===== src/rtl/bus_source_arbiter.sv =====
// Registered bus-source arbiter: fixed-priority or round-robin grant with conflict tracking.
// Optional BUS_ARB_CONFLICT_CAPTURE_EN latches the first conflicting req pattern.
module bus_source_arbiter #(
  parameter int N_SRC = 24,
  parameter int SEL_W = 5,
  parameter int MODE  = 0,
  parameter int CNT_W = 8
) (
  input  logic             clk,
  input  logic             clr,
  input  logic             en,
  input  logic [N_SRC-1:0] req,
  input  logic             lock,
  output logic [SEL_W-1:0] sel,
  output logic             sel_valid,
  output logic [N_SRC-1:0] grant,
  output logic             conflict,
  output logic [CNT_W-1:0] conflict_cnt
`ifdef BUS_ARB_CONFLICT_CAPTURE_EN
  ,
  output logic [N_SRC-1:0] conflict_mask
`endif
);

  typedef enum logic {
    S_IDLE,
    S_GRANT
  } state_t;

  state_t           state_q, state_d;
  logic [SEL_W-1:0] sel_q, sel_d;
  logic             valid_q, valid_d;
  logic [N_SRC-1:0] grant_q, grant_d;
  logic             conflict_q, conflict_d;
  logic [CNT_W-1:0] cnt_q, cnt_d;
  logic [SEL_W-1:0] ptr_q, ptr_d;
`ifdef BUS_ARB_CONFLICT_CAPTURE_EN
  logic [N_SRC-1:0] mask_q, mask_d;
`endif

  logic [N_SRC-1:0] req_m1;
  logic [N_SRC-1:0] rot;
  logic             multi;
  logic             hold_c;
  logic             arb_c;
  logic             found;
  int               off;
  int               win_k;
  int               win_n;
  logic [SEL_W-1:0] win_sel;
  logic [SEL_W-1:0] win_ptr;
  logic [N_SRC-1:0] win_oh;

  // Two or more bits set iff clearing the lowest set bit leaves something.
  assign req_m1 = req - N_SRC'(1);
  assign multi  = |(req & req_m1);
  assign hold_c = (state_q == S_GRANT) && lock && |(req & grant_q);
  assign arb_c  = (|req) && !hold_c;

  // Rotate req so the search always starts at bit 0, then map back.
  always_comb begin
    rot   = req;
    found = 1'b0;
    off   = 0;
    win_k = 0;
    win_n = 0;
    if (MODE == 1) begin
      rot = N_SRC'({req, req} >> ptr_q);
    end
    for (int i = 0; i < N_SRC; i++) begin
      if (!found && rot[i]) begin
        found = 1'b1;
        off   = i;
      end
    end
    win_k = off;
    if (MODE == 1) begin
      win_k = int'(ptr_q) + off;
    end
    if (win_k >= N_SRC) begin
      win_k = win_k - N_SRC;
    end
    win_n = win_k + 1;
    if (win_n >= N_SRC) begin
      win_n = 0;
    end
    win_sel = SEL_W'(win_k);
    win_ptr = SEL_W'(win_n);
    win_oh  = N_SRC'(1) << win_k;
  end

  always_comb begin
    state_d    = state_q;
    sel_d      = sel_q;
    valid_d    = valid_q;
    grant_d    = grant_q;
    conflict_d = conflict_q;
    cnt_d      = cnt_q;
    ptr_d      = ptr_q;
`ifdef BUS_ARB_CONFLICT_CAPTURE_EN
    mask_d     = mask_q;
`endif
    if (en) begin
      conflict_d = multi;
      if (multi && (cnt_q != '1)) begin
        cnt_d = cnt_q + CNT_W'(1);
      end
`ifdef BUS_ARB_CONFLICT_CAPTURE_EN
      if (multi && (mask_q == '0)) begin
        mask_d = req;
      end
`endif
      unique case (1'b1)
        hold_c: begin
          state_d = S_GRANT;
        end
        arb_c: begin
          state_d = S_GRANT;
          sel_d   = win_sel;
          valid_d = 1'b1;
          grant_d = win_oh;
          if (MODE == 1) begin
            ptr_d = win_ptr;
          end
        end
        default: begin
          state_d = S_IDLE;
          sel_d   = '0;
          valid_d = 1'b0;
          grant_d = '0;
        end
      endcase
    end
  end

  always_ff @(posedge clk) begin
    if (clr) begin
      state_q    <= S_IDLE;
      sel_q      <= '0;
      valid_q    <= 1'b0;
      grant_q    <= '0;
      conflict_q <= 1'b0;
      cnt_q      <= '0;
      ptr_q      <= '0;
`ifdef BUS_ARB_CONFLICT_CAPTURE_EN
      mask_q     <= '0;
`endif
    end else begin
      state_q    <= state_d;
      sel_q      <= sel_d;
      valid_q    <= valid_d;
      grant_q    <= grant_d;
      conflict_q <= conflict_d;
      cnt_q      <= cnt_d;
      ptr_q      <= ptr_d;
`ifdef BUS_ARB_CONFLICT_CAPTURE_EN
      mask_q     <= mask_d;
`endif
    end
  end

  assign sel          = sel_q;
  assign sel_valid    = valid_q;
  assign grant        = grant_q;
  assign conflict     = conflict_q;
  assign conflict_cnt = cnt_q;
`ifdef BUS_ARB_CONFLICT_CAPTURE_EN
  assign conflict_mask = mask_q;
`endif

endmodule


===== config.mk =====
export PLATFORM = asap7
export DESIGN_NAME = bus_source_arbiter
export DESIGN_NICKNAME = d
export VERILOG_FILES = /design/src/rtl/bus_source_arbiter.sv
export SDC_FILE = /design/constraint.sdc
export NUM_CORES = 1
export LEC_CHECK = 0
export BUFFER_PORTS_ARGS = -buffer_cell BUFx2_ASAP7_75t_R
export CORE_MARGIN = 2
export CORE_UTILIZATION = 57
export CORNER = TC
export CTS_BUF_LIST = BUFx8_ASAP7_75t_R
export CTS_CLUSTER_SIZE = 14
export DETAILED_ROUTE_END_ITERATION = 6
export GPL_ROUTABILITY_DRIVEN = 0
export PLACE_DENSITY = 0.83
export SYNTH_ARGS = -nofsm -noshare
export SYNTH_HDL_FRONTEND = slang
export SYNTH_SLANG_ARGS = --single-unit

===== constraint.sdc =====
# times in ps, capacitances in fF
create_clock -name clk -period 420 [get_ports clk]
set_input_delay 63 -clock clk [delete_from_list [all_inputs] [get_ports clk]]
set_output_delay 63 -clock clk [all_outputs]
set_load 1 [all_outputs]

Yosys cells after proc, flatten, opt, wreduce, memory -nomap -nowiden
Index checks and enable logic that the tools add are counted.
{ "totals": {"ff_bits": 40, "in_bits": 28, "output_inout_bits": 39, "wordCells": 123} }
{ "op_classes": {"add_sub_neg": 3, "n_lt_le_gt_ge": 1, "n_eq_ne": 1, "shifts": 1, "mux": 51, "n_bitwise": 3, "n_reduce_logical": 57} }
{ "ops": {"columns": ["operator", "count"], "rows": [
  ["$mux 32", 21],
  ["$reduce_or 24->1", 3],
  ["$and 24x24->24", 2],
  ["$pmux 24 s2", 1],
  ["$ge 32x6->1 const B", 1],
  ["$shl 1x32->24 const A", 1],
  ["$sub 32x6->32 const B", 1],
  ["$logic_and 1x1->1", 27],
  ["$mux 1", 25],
  ["$logic_not 1->1", 24],
  ["$sub 24x1->24 const B", 1],
  ["$pmux 5 s2", 1],
  ["$add 8x1->8 const B", 1],
  ["$ne 8x8->1 const B", 1],
  ["$mux 2", 2],
  ["$reduce_and 2->1", 2],
  ["$pmux 1 s2", 1],
  ["$reduce_or 2->1", 1],
  ["$not 1->1", 1]
]} }

Depth between registers and ports, before layout
Gate-level depths: netlist of run 1.
{ "logic_depth": {"depth_word": 74, "mapped_depth": 9, "mapped_depth_nobuf": 7} }

Worst setup path after synthesis of run 1
Ideal clock, no wire load.
{ "synth_path": {"path_type": "input -> register", "from": "input req[4]", "to": "register grant_q[5], in the netlist grant[5]", "setup_ps": 21.6, "arrival_time_ps": 347.3, "required_time_ps": 398.4, "path_slack_ps": 51.1, "cell_stages": 8, "n_path_buf": 1, "path_cell_list": "BUFx6f > OR4x2 > OR5x1 > OA211x2 > OA211x2 > AO21x2 > OR4x1 > AOI21x1"} }
{ "synth_via": {"elab_chain_len": 63, "elab_cells_between_ends": 91, "cone_classes": "add/sub (1); order compare (1); shift (1); mux (41); bitwise (2); reduce/logical (45)"} }
{ "synth_rtl": {"columns": ["item", "line", "rtl"], "rows": [
  ["from (decl)", "12", "input logic [N_SRC-1:0] req,"],
  ["$logic_and 1x1->1", "71", "if (!found && rot[i]) begin"],
  ["$mux 1", "71", null],
  ["$logic_not 1->1", "71", null],
  ["$logic_and 1x1->1", "71", null],
  ["$mux 1", "71", null],
  ["$logic_not 1->1", "71", null],
  ["$logic_and 1x1->1", "71", null],
  ["$mux 1", "71", null],
  ["[47 not listed]", null, null],
  ["$mux 1", "71", null],
  ["$logic_not 1->1", "71", null],
  ["$logic_and 1x1->1", "71", null],
  ["$mux 32", "71", null],
  ["$sub 32x6->32 or $ge 32x6->1 (tied branches)", "81, 80", null],
  ["$mux 32", "80", "if (win_k >= N_SRC) begin"],
  ["$shl 1x32->24", "89", "win_oh = N_SRC'(1) << win_k;"],
  ["$pmux 24 s2", "113", "unique case (1'b1)"],
  ["to (signal assigned)", "152", "grant_q <= grant_d;"],
  ["to (decl)", "33", "logic [N_SRC-1:0] grant_q, grant_d;"]
]} }
Parallel ways exist; a longest one is shown, timed or not.
A chain may end at the register's enable or synchronous reset.

Worst setup path in the final report of run 1
{ "layout_path": {"from": "input req[3]", "to": "register grant_q[7], in the netlist grant[7]"} }
{ "layout_via": {"elab_chain_len": 66, "elab_cells_between_ends": 95, "cone_classes": "add/sub (1); order compare (1); shift (1); mux (43); bitwise (2); reduce/logical (47)"} }
{ "layout_rtl": {"columns": ["item", "line"], "rows": [
  ["$logic_and 1x1->1", "71"],
  ["$mux 1", "71"],
  ["$logic_not 1->1", "71"],
  ["$logic_and 1x1->1", "71"],
  ["$mux 1", "71"],
  ["$logic_not 1->1", "71"],
  ["$logic_and 1x1->1", "71"],
  ["$mux 1", "71"],
  ["[50 not listed]", null],
  ["$mux 1", "71"],
  ["$logic_not 1->1", "71"],
  ["$logic_and 1x1->1", "71"],
  ["$mux 32", "71"],
  ["$sub 32x6->32 or $ge 32x6->1 (tied branches)", "81, 80"],
  ["$mux 32", "80"],
  ["$shl 1x32->24", "89"],
  ["$pmux 24 s2", "113"]
]} }
Parallel ways exist; a longest one is shown, timed or not.

==> results of run 1 <==
cells in the final DEF, fill, tap and decap left out, types with 8 or more instances in the layout:
cell type  Yosys  layout
NOR2x1        19      19
NAND2x1        8       8
INVx1         57      57
AO22x1        13      13
BUFx3          5       8
OAI22x1       16      16
OR4x1         19      19
OR2x2         14      14
BUFx2          9      66
AND2x2        17      17
OR3x1         26      26
DFFHQNx1      40      40
NOR3x1         8       8
AO21x1        12      12
OA211x2        9       9
OA21x2        18      18
state kept, by name, summed over array words and instances (netlist names):
name          flops
grant            24
conflict_cnt      8
sel               5
conflict          1
sel_valid         1
state_q           1
kinds of logic (layout without fill, tap and decap cells):
logic type               Yosys count  count (layout)  synth area share
AND/OR/NAND/NOR                  128             128             0.300
AO/OA/AOI/OAI                    101             101             0.308
buffers and inverters             75             139            0.0998
flip-flops                        40              40             0.283
adder cells (fa/ha/maj)            3               3           0.00956
how the worst max path moves through the flow:
| stage | to | cells after the start | start |
|---|---|---|---|
| after floorplan | grant[5] | 8 | req[4] |
| after global placement | grant[19] | 8 | req[3] |
| after detailed placement | conflict_cnt[4] | 8 | req[8] |
| after CTS | conflict_cnt[2] | 8 | req[8] |
| after global routing | conflict_cnt[2] | 8 | req[8] |
| final | grant[7] | 8 | req[3] |
layer usage:
metal	global-route usage	up-vias	routed length, um
M4	0.0258	51	131
M2	0.171	1860	340
M3	0.165	287	507
M1	-	1379	-
M6	0	0	0
M5	0.0275	0	66
M7	0	-	0
power groups by stage:
| stage | clock network, mW | registers (mW) | logic (mW) |
|---|---|---|---|
| detailed placement | 0 | 0.120 | 0.0443 |
| global placement | 0 | 0.120 | 0.0441 |
| finish | 0.0842 | 0.117 | 0.0447 |
| floorplan | 0 | 0.120 | 0.0321 |
| CTS | 0.0843 | 0.117 | 0.0445 |
| global route | 0.0878 | 0.117 | 0.0466 |
area by class of cell:
class / count / share of cell area
clock buffers: 5 / 0.0183
clock inverters: 3 / 0.00456
flip-flops and latches: 40 / 0.243
multi-input cells: 232 / 0.530
repair buffers: 74 / 0.115
well taps: 60 / 0.0365
inverters: 57 / 0.0520
critical path: stages:
cell     delay [ps]
BUFx2            24
OR4x1            70
OR5x1            54
OA211x2          38
OA211x2          45
AO21x2           31
OR4x1            42
AOI21x1          14
==> results.md, run 1 <==
* Outcome: complete, no violations
* Antenna Nets Post-Route at 0
* DIE WIDTH at 12.5 um
* Deepest level of the CTS H-tree at 2
* Min-Delay Startpoint: grant[2]
* CTS Sinks at 40
* Pre-CTS WS at 20.0 ps
* Final setup TNS at 0 ps
* Setup bufs post-CTS at 0
* Max frequency at 2830 MHz
* Drt via density at 7.59
* Total vias in the final route at 3,577
* Worst Max-Slew Pin Slew at 142 ps
* R2R depth at 7
* Mean post-synth cell area at 0.119 um2
* RSZ-0062 raised after global routing: false
* Inserted Clock Buffers at 5
* Flop pwr share at 0.475
* Area occupied by registers at 11.7 um2
* Filler cells at 415
* Standard-cell row count at 30
* Syn nets at 375
* Hold-fix buffers, CTS at 0
* Multi-input logic area at 25.4 um2
* Combinational power share at 0.182
* Seq/Total Area, Yosys at 0.283
* Switching Fraction at 0.279
* Switching pwr at 0.0685 mW
* Maximum VDD drop at 1.48 mV
* Final net count at 438
* Endpoints failing hold at 0
* Area of the core at 68.2 um2
* Top_reg_cell synth: DFFHQNx1
* DRT Wirelength at 1050 um
* First-pass GRT wire length at 1630 um
* Setup violations, final at 0
* Relative slew margins at 0.556
* Post-synthesis sequential element count at 40
* Routed len/inst at 2.22 um
* Leak at 42.7 nW
* Startpoint types: primary input
* Max Slew Vio Count at 0
* Max Root-Sink Buffers at 2
* Die Y-Extent at 12.5 um
* Grt total ovfl at 0
* Hold Path End: grant[2]
* # diodes at 0
* R2r setup slk at 80 ps
* Top-Level Pins at 67
* Non-filler instance count after layout at 471
* DRC at 0
* Post-Syn Area at 41.2 um2
* Share of post-route cells with drive strength above 1 at 0.377
* Tmin final at 353 ps
* Tot Pwr at 0.245 mW
* Dpl cells at 463
* CTS tree: built
* Die area at 156 um2
* Cell variety after synth at 36
* Yosys top cell by area: DFFHQNx1
* Post-cts sizing count at 0
* FF-to-FF Start: grant[4]
* Area grow syn2layout at 16.4%
* Post-layout util at 0.702
* Worst Clk Skew at 2.98 ps
* MaxCap Viol Count at 0
* Power Internal at 0.177 mW
* Port-buffer cells at 66
* Synth area leaders: DFFHQNx1 28%, INVx1 6.1%, OAI22x1 5.7%
* Initial Utilization at 0.604
* Asr flop ratio synth at 0
* Most frequent cell after synthesis: INVx1
* Clock-pin slew on the worst setup and hold paths at 17 ps
* Root Buffer: BUFx8
* Vias in the first global route at 3,205
* Worst R2R End: grant[9]
* First drt pass iteration count at 4
* Syn Inst Count at 347
* Crit. End Element: register
* Largest net degree at the start of global routing at 26
* Yosys top cell area share at 0.283
* Synth Warn # at 1
* Worst hold path stage count at 1
* Worst Path Required at 452 ps
* Clk Latency, worst-skew pair at 49 ps
* Total track usage at 0.0804
* Final instance area at 47.9 um2
* Kind of critical path: in -> reg
* Worst hold path type: reg -> reg
* Period utilization at 0.840
* Crit path max fanout at 11
* PwrDens at 5120 mW/mm2
* WP data arrival at 385 ps
* Area after DPL at 46.8 um2
* Hold_ws at 52.6 ps
* Setup slack after layout at 67.2 ps
* Post-DP HPWL at 855 um
* Clock power share at 0.343
* Drt initial violations at 206
* Top post-synthesis cells by count: 57 x INVx1, 40 x DFFHQNx1, 26 x OR3x1
Note: power is estimated with default switching activity, not from simulation.
==> inputs of run 2 (changes only) <==
--- a/config.mk
+++ b/config.mk
@@ -5,9 +5,10 @@
 export SDC_FILE = /design/constraint.sdc
 export NUM_CORES = 1
 export LEC_CHECK = 0
+export ABC_AREA = 1
 export BUFFER_PORTS_ARGS = -buffer_cell BUFx2_ASAP7_75t_R
 export CORE_MARGIN = 2
-export CORE_UTILIZATION = 57
+export CORE_UTILIZATION = 58
 export CORNER = TC
 export CTS_BUF_LIST = BUFx8_ASAP7_75t_R
 export CTS_CLUSTER_SIZE = 14
==> constraint.sdc (replaced) <==
# times in ps, capacitances in fF
create_clock -name clk -period 340 [get_ports clk]
set_input_delay 51 -clock clk [delete_from_list [all_inputs] [get_ports clk]]
set_output_delay 51 -clock clk [all_outputs]
set_load 1 [all_outputs]
==> run 2 against run 1 <==
Net effect: wire length is 2.2% higher; clock skew is 0.33 ps higher; clock-buffer cell count is 1 higher.
==> results.md, run 2 <==
* Root Buffer: BUFx8
* Worst hold path type: in -> reg
* WP data arrival at 365 ps
* Max frequency at 3140 MHz
* Post-layout util at 0.745
* MaxCap Viol Count at 0
* Inserted Clock Buffers at 5
* DIE WIDTH at 13.1 um
* Drt initial violations at 53
* Total vias in the final route at 3,737
* Most frequent cell after synthesis: INVx1
* Syn nets at 440
* Asr flop ratio synth at 0
* Kind of critical path: reg -> reg
* Routed len/inst at 1.80 um
* CTS tree: built
* Seq/Total Area, Yosys at 0.241
* Setup bufs post-CTS at 0
* Drt via density at 6.30
* Crit path max fanout at 22
* Vias in the first global route at 3,685
* Area grow syn2layout at 24.7%
* Synth Warn # at 1
* Grt total ovfl at 0
* Top post-synthesis cells by count: 77 x INVx1, 61 x NAND2x1, 42 x NOR2x1
* Pre-CTS WS at -10.1 ps
* Standard-cell row count at 33
* Port-buffer cells at 66
* Setup violations, final at 0
* Max Root-Sink Buffers at 2
* First-pass GRT wire length at 1720 um
* Worst Clk Skew at 3.30 ps
* Clock-pin slew on the worst setup and hold paths at 17 ps
* Deepest level of the CTS H-tree at 2
* Syn Inst Count at 412
* Clk Latency, worst-skew pair at 49 ps
* Power Internal at 0.235 mW
* Antenna Nets Post-Route at 0
* Period utilization at 0.936
* Setup slack after layout at 21.8 ps
* Leak at 55.8 nW
* DRT Wirelength at 1070 um
* Post-cts sizing count at 0
* Synth area leaders: DFFHQNx1 24%, NAND2x1 11%, AOI21x1 9.9%
* Endpoints failing hold at 0
* Outcome: complete, no violations
* Cell variety after synth at 32
* Max reg flops at 24
* Largest net degree at the start of global routing at 23
* Area of the core at 80.8 um2
* First drt pass iteration count at 4
* Worst Max-Slew Pin Slew at 121 ps
* Die area at 172 um2
* # diodes at 0
* RSZ-0062 raised after global routing: false
* Share of post-route cells with drive strength above 1 at 0.340
* Post-Syn Area at 48.3 um2
* R2r setup slk at 22 ps
* DRC at 0
* Yosys top cell area share at 0.241
* Flop pwr share at 0.435
* CTS Sinks at 40
* Switching pwr at 0.0979 mW
* Max Slew Vio Count at 0
* Commonest non-fill, non-tap cells in the layout: 78 x INVx1, 66 x BUFx2, 61 x NAND2x1
* Startpoint types: register
* Clock power share at 0.334
* Tmin final at 318 ps
* PwrDens at 5540 mW/mm2
* Maximum VDD drop at 2.07 mV
* Top_reg_cell synth: DFFHQNx1
* Crit. End Element: register
* Commonest non-fill, non-tap cell in the layout: INVx1
* Initial Utilization at 0.598
* Relative slew margins at 0.620
* Die Y-Extent at 13.1 um
* Top-Level Pins at 67
* Yosys top cell by area: DFFHQNx1
* Worst Path Required at 387 ps
* Post-DP HPWL at 916 um
* Post-synthesis sequential element count at 40
* Switching Fraction at 0.294
* Hold-fix buffers, CTS at 0
* Combinational power share at 0.231
* Mean post-synth cell area at 0.117 um2
* Total track usage at 0.0743
* Final net count at 554
run 2: changes by cell type in the layout (fill, tap and decap cells not counted), sizes merged, moves of 15 or more:
| cell | before | now |
|---|---|---|
| OAI22 | 16 | 1 |
| BUF | 79 | 128 |
| OR3 | 26 | 3 |
| NAND2 | 8 | 68 |
| NAND3 | 0 | 32 |
| AOI21 | 6 | 41 |
| INV | 60 | 81 |
| NOR2 | 19 | 52 |
| OR4 | 20 | 0 |
run 2: per-stage QoR:
stage                     area (um2)  power (mW)  std cells  setup TNS [ps]  hold slack [ps]
final                           60.2       0.333        593               0             46.1
after global routing            60.2       0.340        593               0             48.8
after CTS                       60.2       0.333        593               0             46.5
after detailed placement        59.0       0.227        585            -155             56.2
after global placement          59.0       0.226        585           -55.3             53.2
after floorplan                 48.3       0.201        412               0             52.1
run 2: worst max-delay path, stage by stage (launching register included):
cell,delay (ps)
DFFHQNx1,52
INVx1,18
AO22x1,30
OR3x1,30
NOR2x1,13
NAND2x1,12
OAI21x1,32
NAND2x1,25
BUFx3,49
AO21x1,33
AND2x4,19
run 2: path summary, 6_finish.rpt:
kind	startpoint	to	cells after the start
min reg2reg	conflict_cnt[7]	conflict_cnt[7]	1
max reg2reg	grant[12]	sel[3]	10
min	en	conflict	3
max	grant[12]	sel[3]	10
run 2: power groups by stage:
stage,registers (mW),logic [mW],clock network (mW)
after floorplan,0.149,0.0512,0
after global placement,0.150,0.0759,0
after detailed placement,0.150,0.0769,0
after CTS,0.145,0.0772,0.111
after global routing,0.145,0.0804,0.115
final,0.145,0.0771,0.111
run 2: kinds of logic (layout without fill, tap and decap cells):
kind of cell,Yosys count,after routing,synth area share
AND/OR/NAND/NOR,179,179,0.420
buffers and inverters,94,209,0.0993
AO/OA/AOI/OAI,93,93,0.219
XOR/XNOR,6,6,0.0199
flip-flops,40,40,0.241
run 2: routing by layer:
layer  wire length [um]  vias to the layer above  global-route usage
M7                    0                        -                   0
M6                    0                        0                   0
M5                   63                        0              0.0290
M4                   71                       60              0.0198
M3                  550                      168               0.160
M2                  383                     1992               0.149
M1                    -                     1517                   -
run 2: cell type report:
cell class,count,area (um2)
multi-input cells,278,31.8
well taps,66,1.92
clock buffers,6,1.05
clock inverters,2,0.131
fillers,424,20.6
repair buffers,122,10.1
flip-flops and latches,40,11.7
inverters,79,3.48
==> inputs of run 3 (changes only) <==
--- a/config.mk
+++ b/config.mk
@@ -7,14 +7,16 @@
 export LEC_CHECK = 0
 export ABC_AREA = 1
 export BUFFER_PORTS_ARGS = -buffer_cell BUFx2_ASAP7_75t_R
+export CELL_PAD_IN_SITES_DETAIL_PLACEMENT = 0
+export CELL_PAD_IN_SITES_GLOBAL_PLACEMENT = 1
 export CORE_MARGIN = 2
-export CORE_UTILIZATION = 58
+export CORE_UTILIZATION = 45
 export CORNER = TC
 export CTS_BUF_LIST = BUFx8_ASAP7_75t_R
 export CTS_CLUSTER_SIZE = 14
 export DETAILED_ROUTE_END_ITERATION = 6
 export GPL_ROUTABILITY_DRIVEN = 0
-export PLACE_DENSITY = 0.83
+export PLACE_DENSITY_LB_ADDON = 0.1
 export SYNTH_ARGS = -nofsm -noshare
 export SYNTH_HDL_FRONTEND = slang
 export SYNTH_SLANG_ARGS = --single-unit
==> run 3 against run 2 <==
Net effect: sequential share of layout area down 0.20 points; combinational power up 1%; clock skew up 0.34 ps; design area up 1.0%; hold slack better by 0.42 ps; power down 0.48%; cell count up 1.7%; wire length up 3.9%; core utilization down 15 points.
==> results.md, run 3 (synthesis results as in run 2) <==
* Outcome: complete, no violations
* Non-filler instance count after layout at 603
* Area grow syn2layout at 26.0%
* Drt via density at 6.12
* Max frequency at 3190 MHz
* Maximum VDD drop at 2.53 mV
* First drt pass iteration count at 3
* CTS Sinks at 40
* Worst Clk Skew at 3.64 ps
* Post-DP HPWL at 967 um
* Startpoint types: register
* Area of the core at 102 um2
* Worst hold path type: in -> reg
* Endpoints failing hold at 0
* Worst R2R End: conflict_cnt[7]
* Multi-input logic area at 31.8 um2
* Clk Latency, worst-skew pair at 50 ps
* Clock-pin slew on the worst setup and hold paths at 18 ps
* Hold Path End: conflict
* Deepest level of the CTS H-tree at 2
* Leak at 55.9 nW
* Inserted Clock Buffers at 5
* Max reg flops at 24
* Largest stage delay, worst path at 69 ps
* DRT Wirelength at 1110 um
* Port-buffer cells at 66
* DRC at 0
* Total vias in the final route at 3,691
* Initial Utilization at 0.471
* Min-Delay Startpoint: en
* Top-Level Pins at 67
* Kind of critical path: reg -> reg
* Die Y-Extent at 14.4 um
* Tmin final at 313 ps
* Commonest non-fill, non-tap cells in the layout: 77 x INVx1, 66 x BUFx2, 61 x NAND2x1
* Relative slew margins at 0.601
* Antenna Nets Post-Route at 0
* Total track usage at 0.0659
* Final instance area at 60.8 um2
* Crit path max-delay family: simple AND/OR/NAND/NOR gates
* Filler cells at 616
* Root Buffer: BUFx8
* Max Root-Sink Buffers at 2
* RSZ-0062 raised after global routing: false
* Grt total ovfl at 0
* Area occupied by registers at 11.7 um2
* DIE WIDTH at 14.4 um
* Max Slew Vio Count at 0
* Largest net degree at the start of global routing at 24
* Setup violations, final at 0
* Routed len/inst at 1.84 um
* Setup bufs post-CTS at 0
* Standard-cell row count at 37
* Crit. End Element: register
* Post-cts sizing count at 0
* Final net count at 556
* Setup slack after layout at 26.5 ps
* Dpl cells at 595
* FF-to-FF Start: conflict_cnt[0]
* Hold-fix buffers, CTS at 0
* Crit path max fanout at 6
* Worst Path Required at 376 ps
* Master of the slowest instance on the critical path: DFFHQNx1
* First-pass GRT wire length at 1780 um
* Vias in the first global route at 3,507
* # diodes at 0
* R2R depth at 11
* Drt initial violations at 75
* Share of post-route cells with drive strength above 1 at 0.344
* Hold_ws at 46.5 ps
* Period utilization at 0.922
* Die area at 206 um2
* WP data arrival at 350 ps
* Worst hold path stage count at 3
* PwrDens at 5450 mW/mm2
* CTS tree: built
* MaxCap Viol Count at 0
* Area after DPL at 59.5 um2
* Pre-CTS WS at -10.4 ps
* R2r setup slk at 27 ps
* Worst Max-Slew Pin Slew at 128 ps
* Commonest non-fill, non-tap cell in the layout: INVx1
* Crit path buf inv count at 1
* Worst path cell trace: NOR2x1 -> AND2x2 -> NAND2x1 -> NOR2x1 -> NAND2x1 -> NOR2x1 -> AO21x1 -> AOI21x1 -> BUFx6f -> NAND2x1 -> AOI21x1
## run 3: metal layers
layer  global-route usage  routed length [um]  up-vias
M2                  0.149                 448     1958
M5                 0.0208                  47        0
M3                  0.130                 542      153
M4                 0.0200                  73       59
M6                      0                   0        0
M7                      0                   0        -
M1                      -                   -     1521
## run 3: layout make-up
| class | count | area share |
|---|---|---|
| flip-flops and latches | 40 | 0.192 |
| inverters | 79 | 0.0573 |
| repair buffers | 124 | 0.170 |
| clock inverters | 3 | 0.00767 |
| clock buffers | 5 | 0.0144 |
| well taps | 74 | 0.0355 |
| multi-input cells | 278 | 0.523 |
## run 3: worst max-delay path by stage
stage                          startpoint               to  slack [ps]  cells after the start
final                     conflict_cnt[0]  conflict_cnt[7]          27                     11
after global routing      conflict_cnt[0]  conflict_cnt[5]          12                     11
after CTS                        grant[9]         grant[1]          29                     10
after detailed placement           req[1]        grant[21]         -10                     14
after global placement             req[1]         grant[5]          -8                     14
after floorplan                    req[5]  conflict_cnt[0]         0.7                     13
## run 3: metrics by stage
step                      utilization  TNS [ps]  total power [mW]
after global placement          0.581     -70.2             0.228
final                           0.594         0             0.332
after global routing            0.594         0             0.342
after floorplan                     -         0             0.201
after detailed placement        0.581      -119             0.228
after CTS                       0.594         0             0.335
## run 3: where the power goes
| part | leakage, nW | total, mW | internal [mW] | switching, mW |
|---|---|---|---|---|
| Clock | 1.49 | 0.109 | 0.0545 | 0.0546 |
| Sequential | 8.83 | 0.145 | 0.143 | 0.00193 |
| Combinational | 45.6 | 0.0781 | 0.0315 | 0.0466 |
## run 3: worst register-to-register path, stage delays in order (launching register included)
cell and delay [ps]:
DFFHQNx1 69, NOR2x1 24, AND2x2 28, NAND2x1 17, NOR2x1 21, NAND2x1 22
NOR2x1 18, AO21x1 32, AOI21x1 21, BUFx6f 24, NAND2x1 13, AOI21x1 12
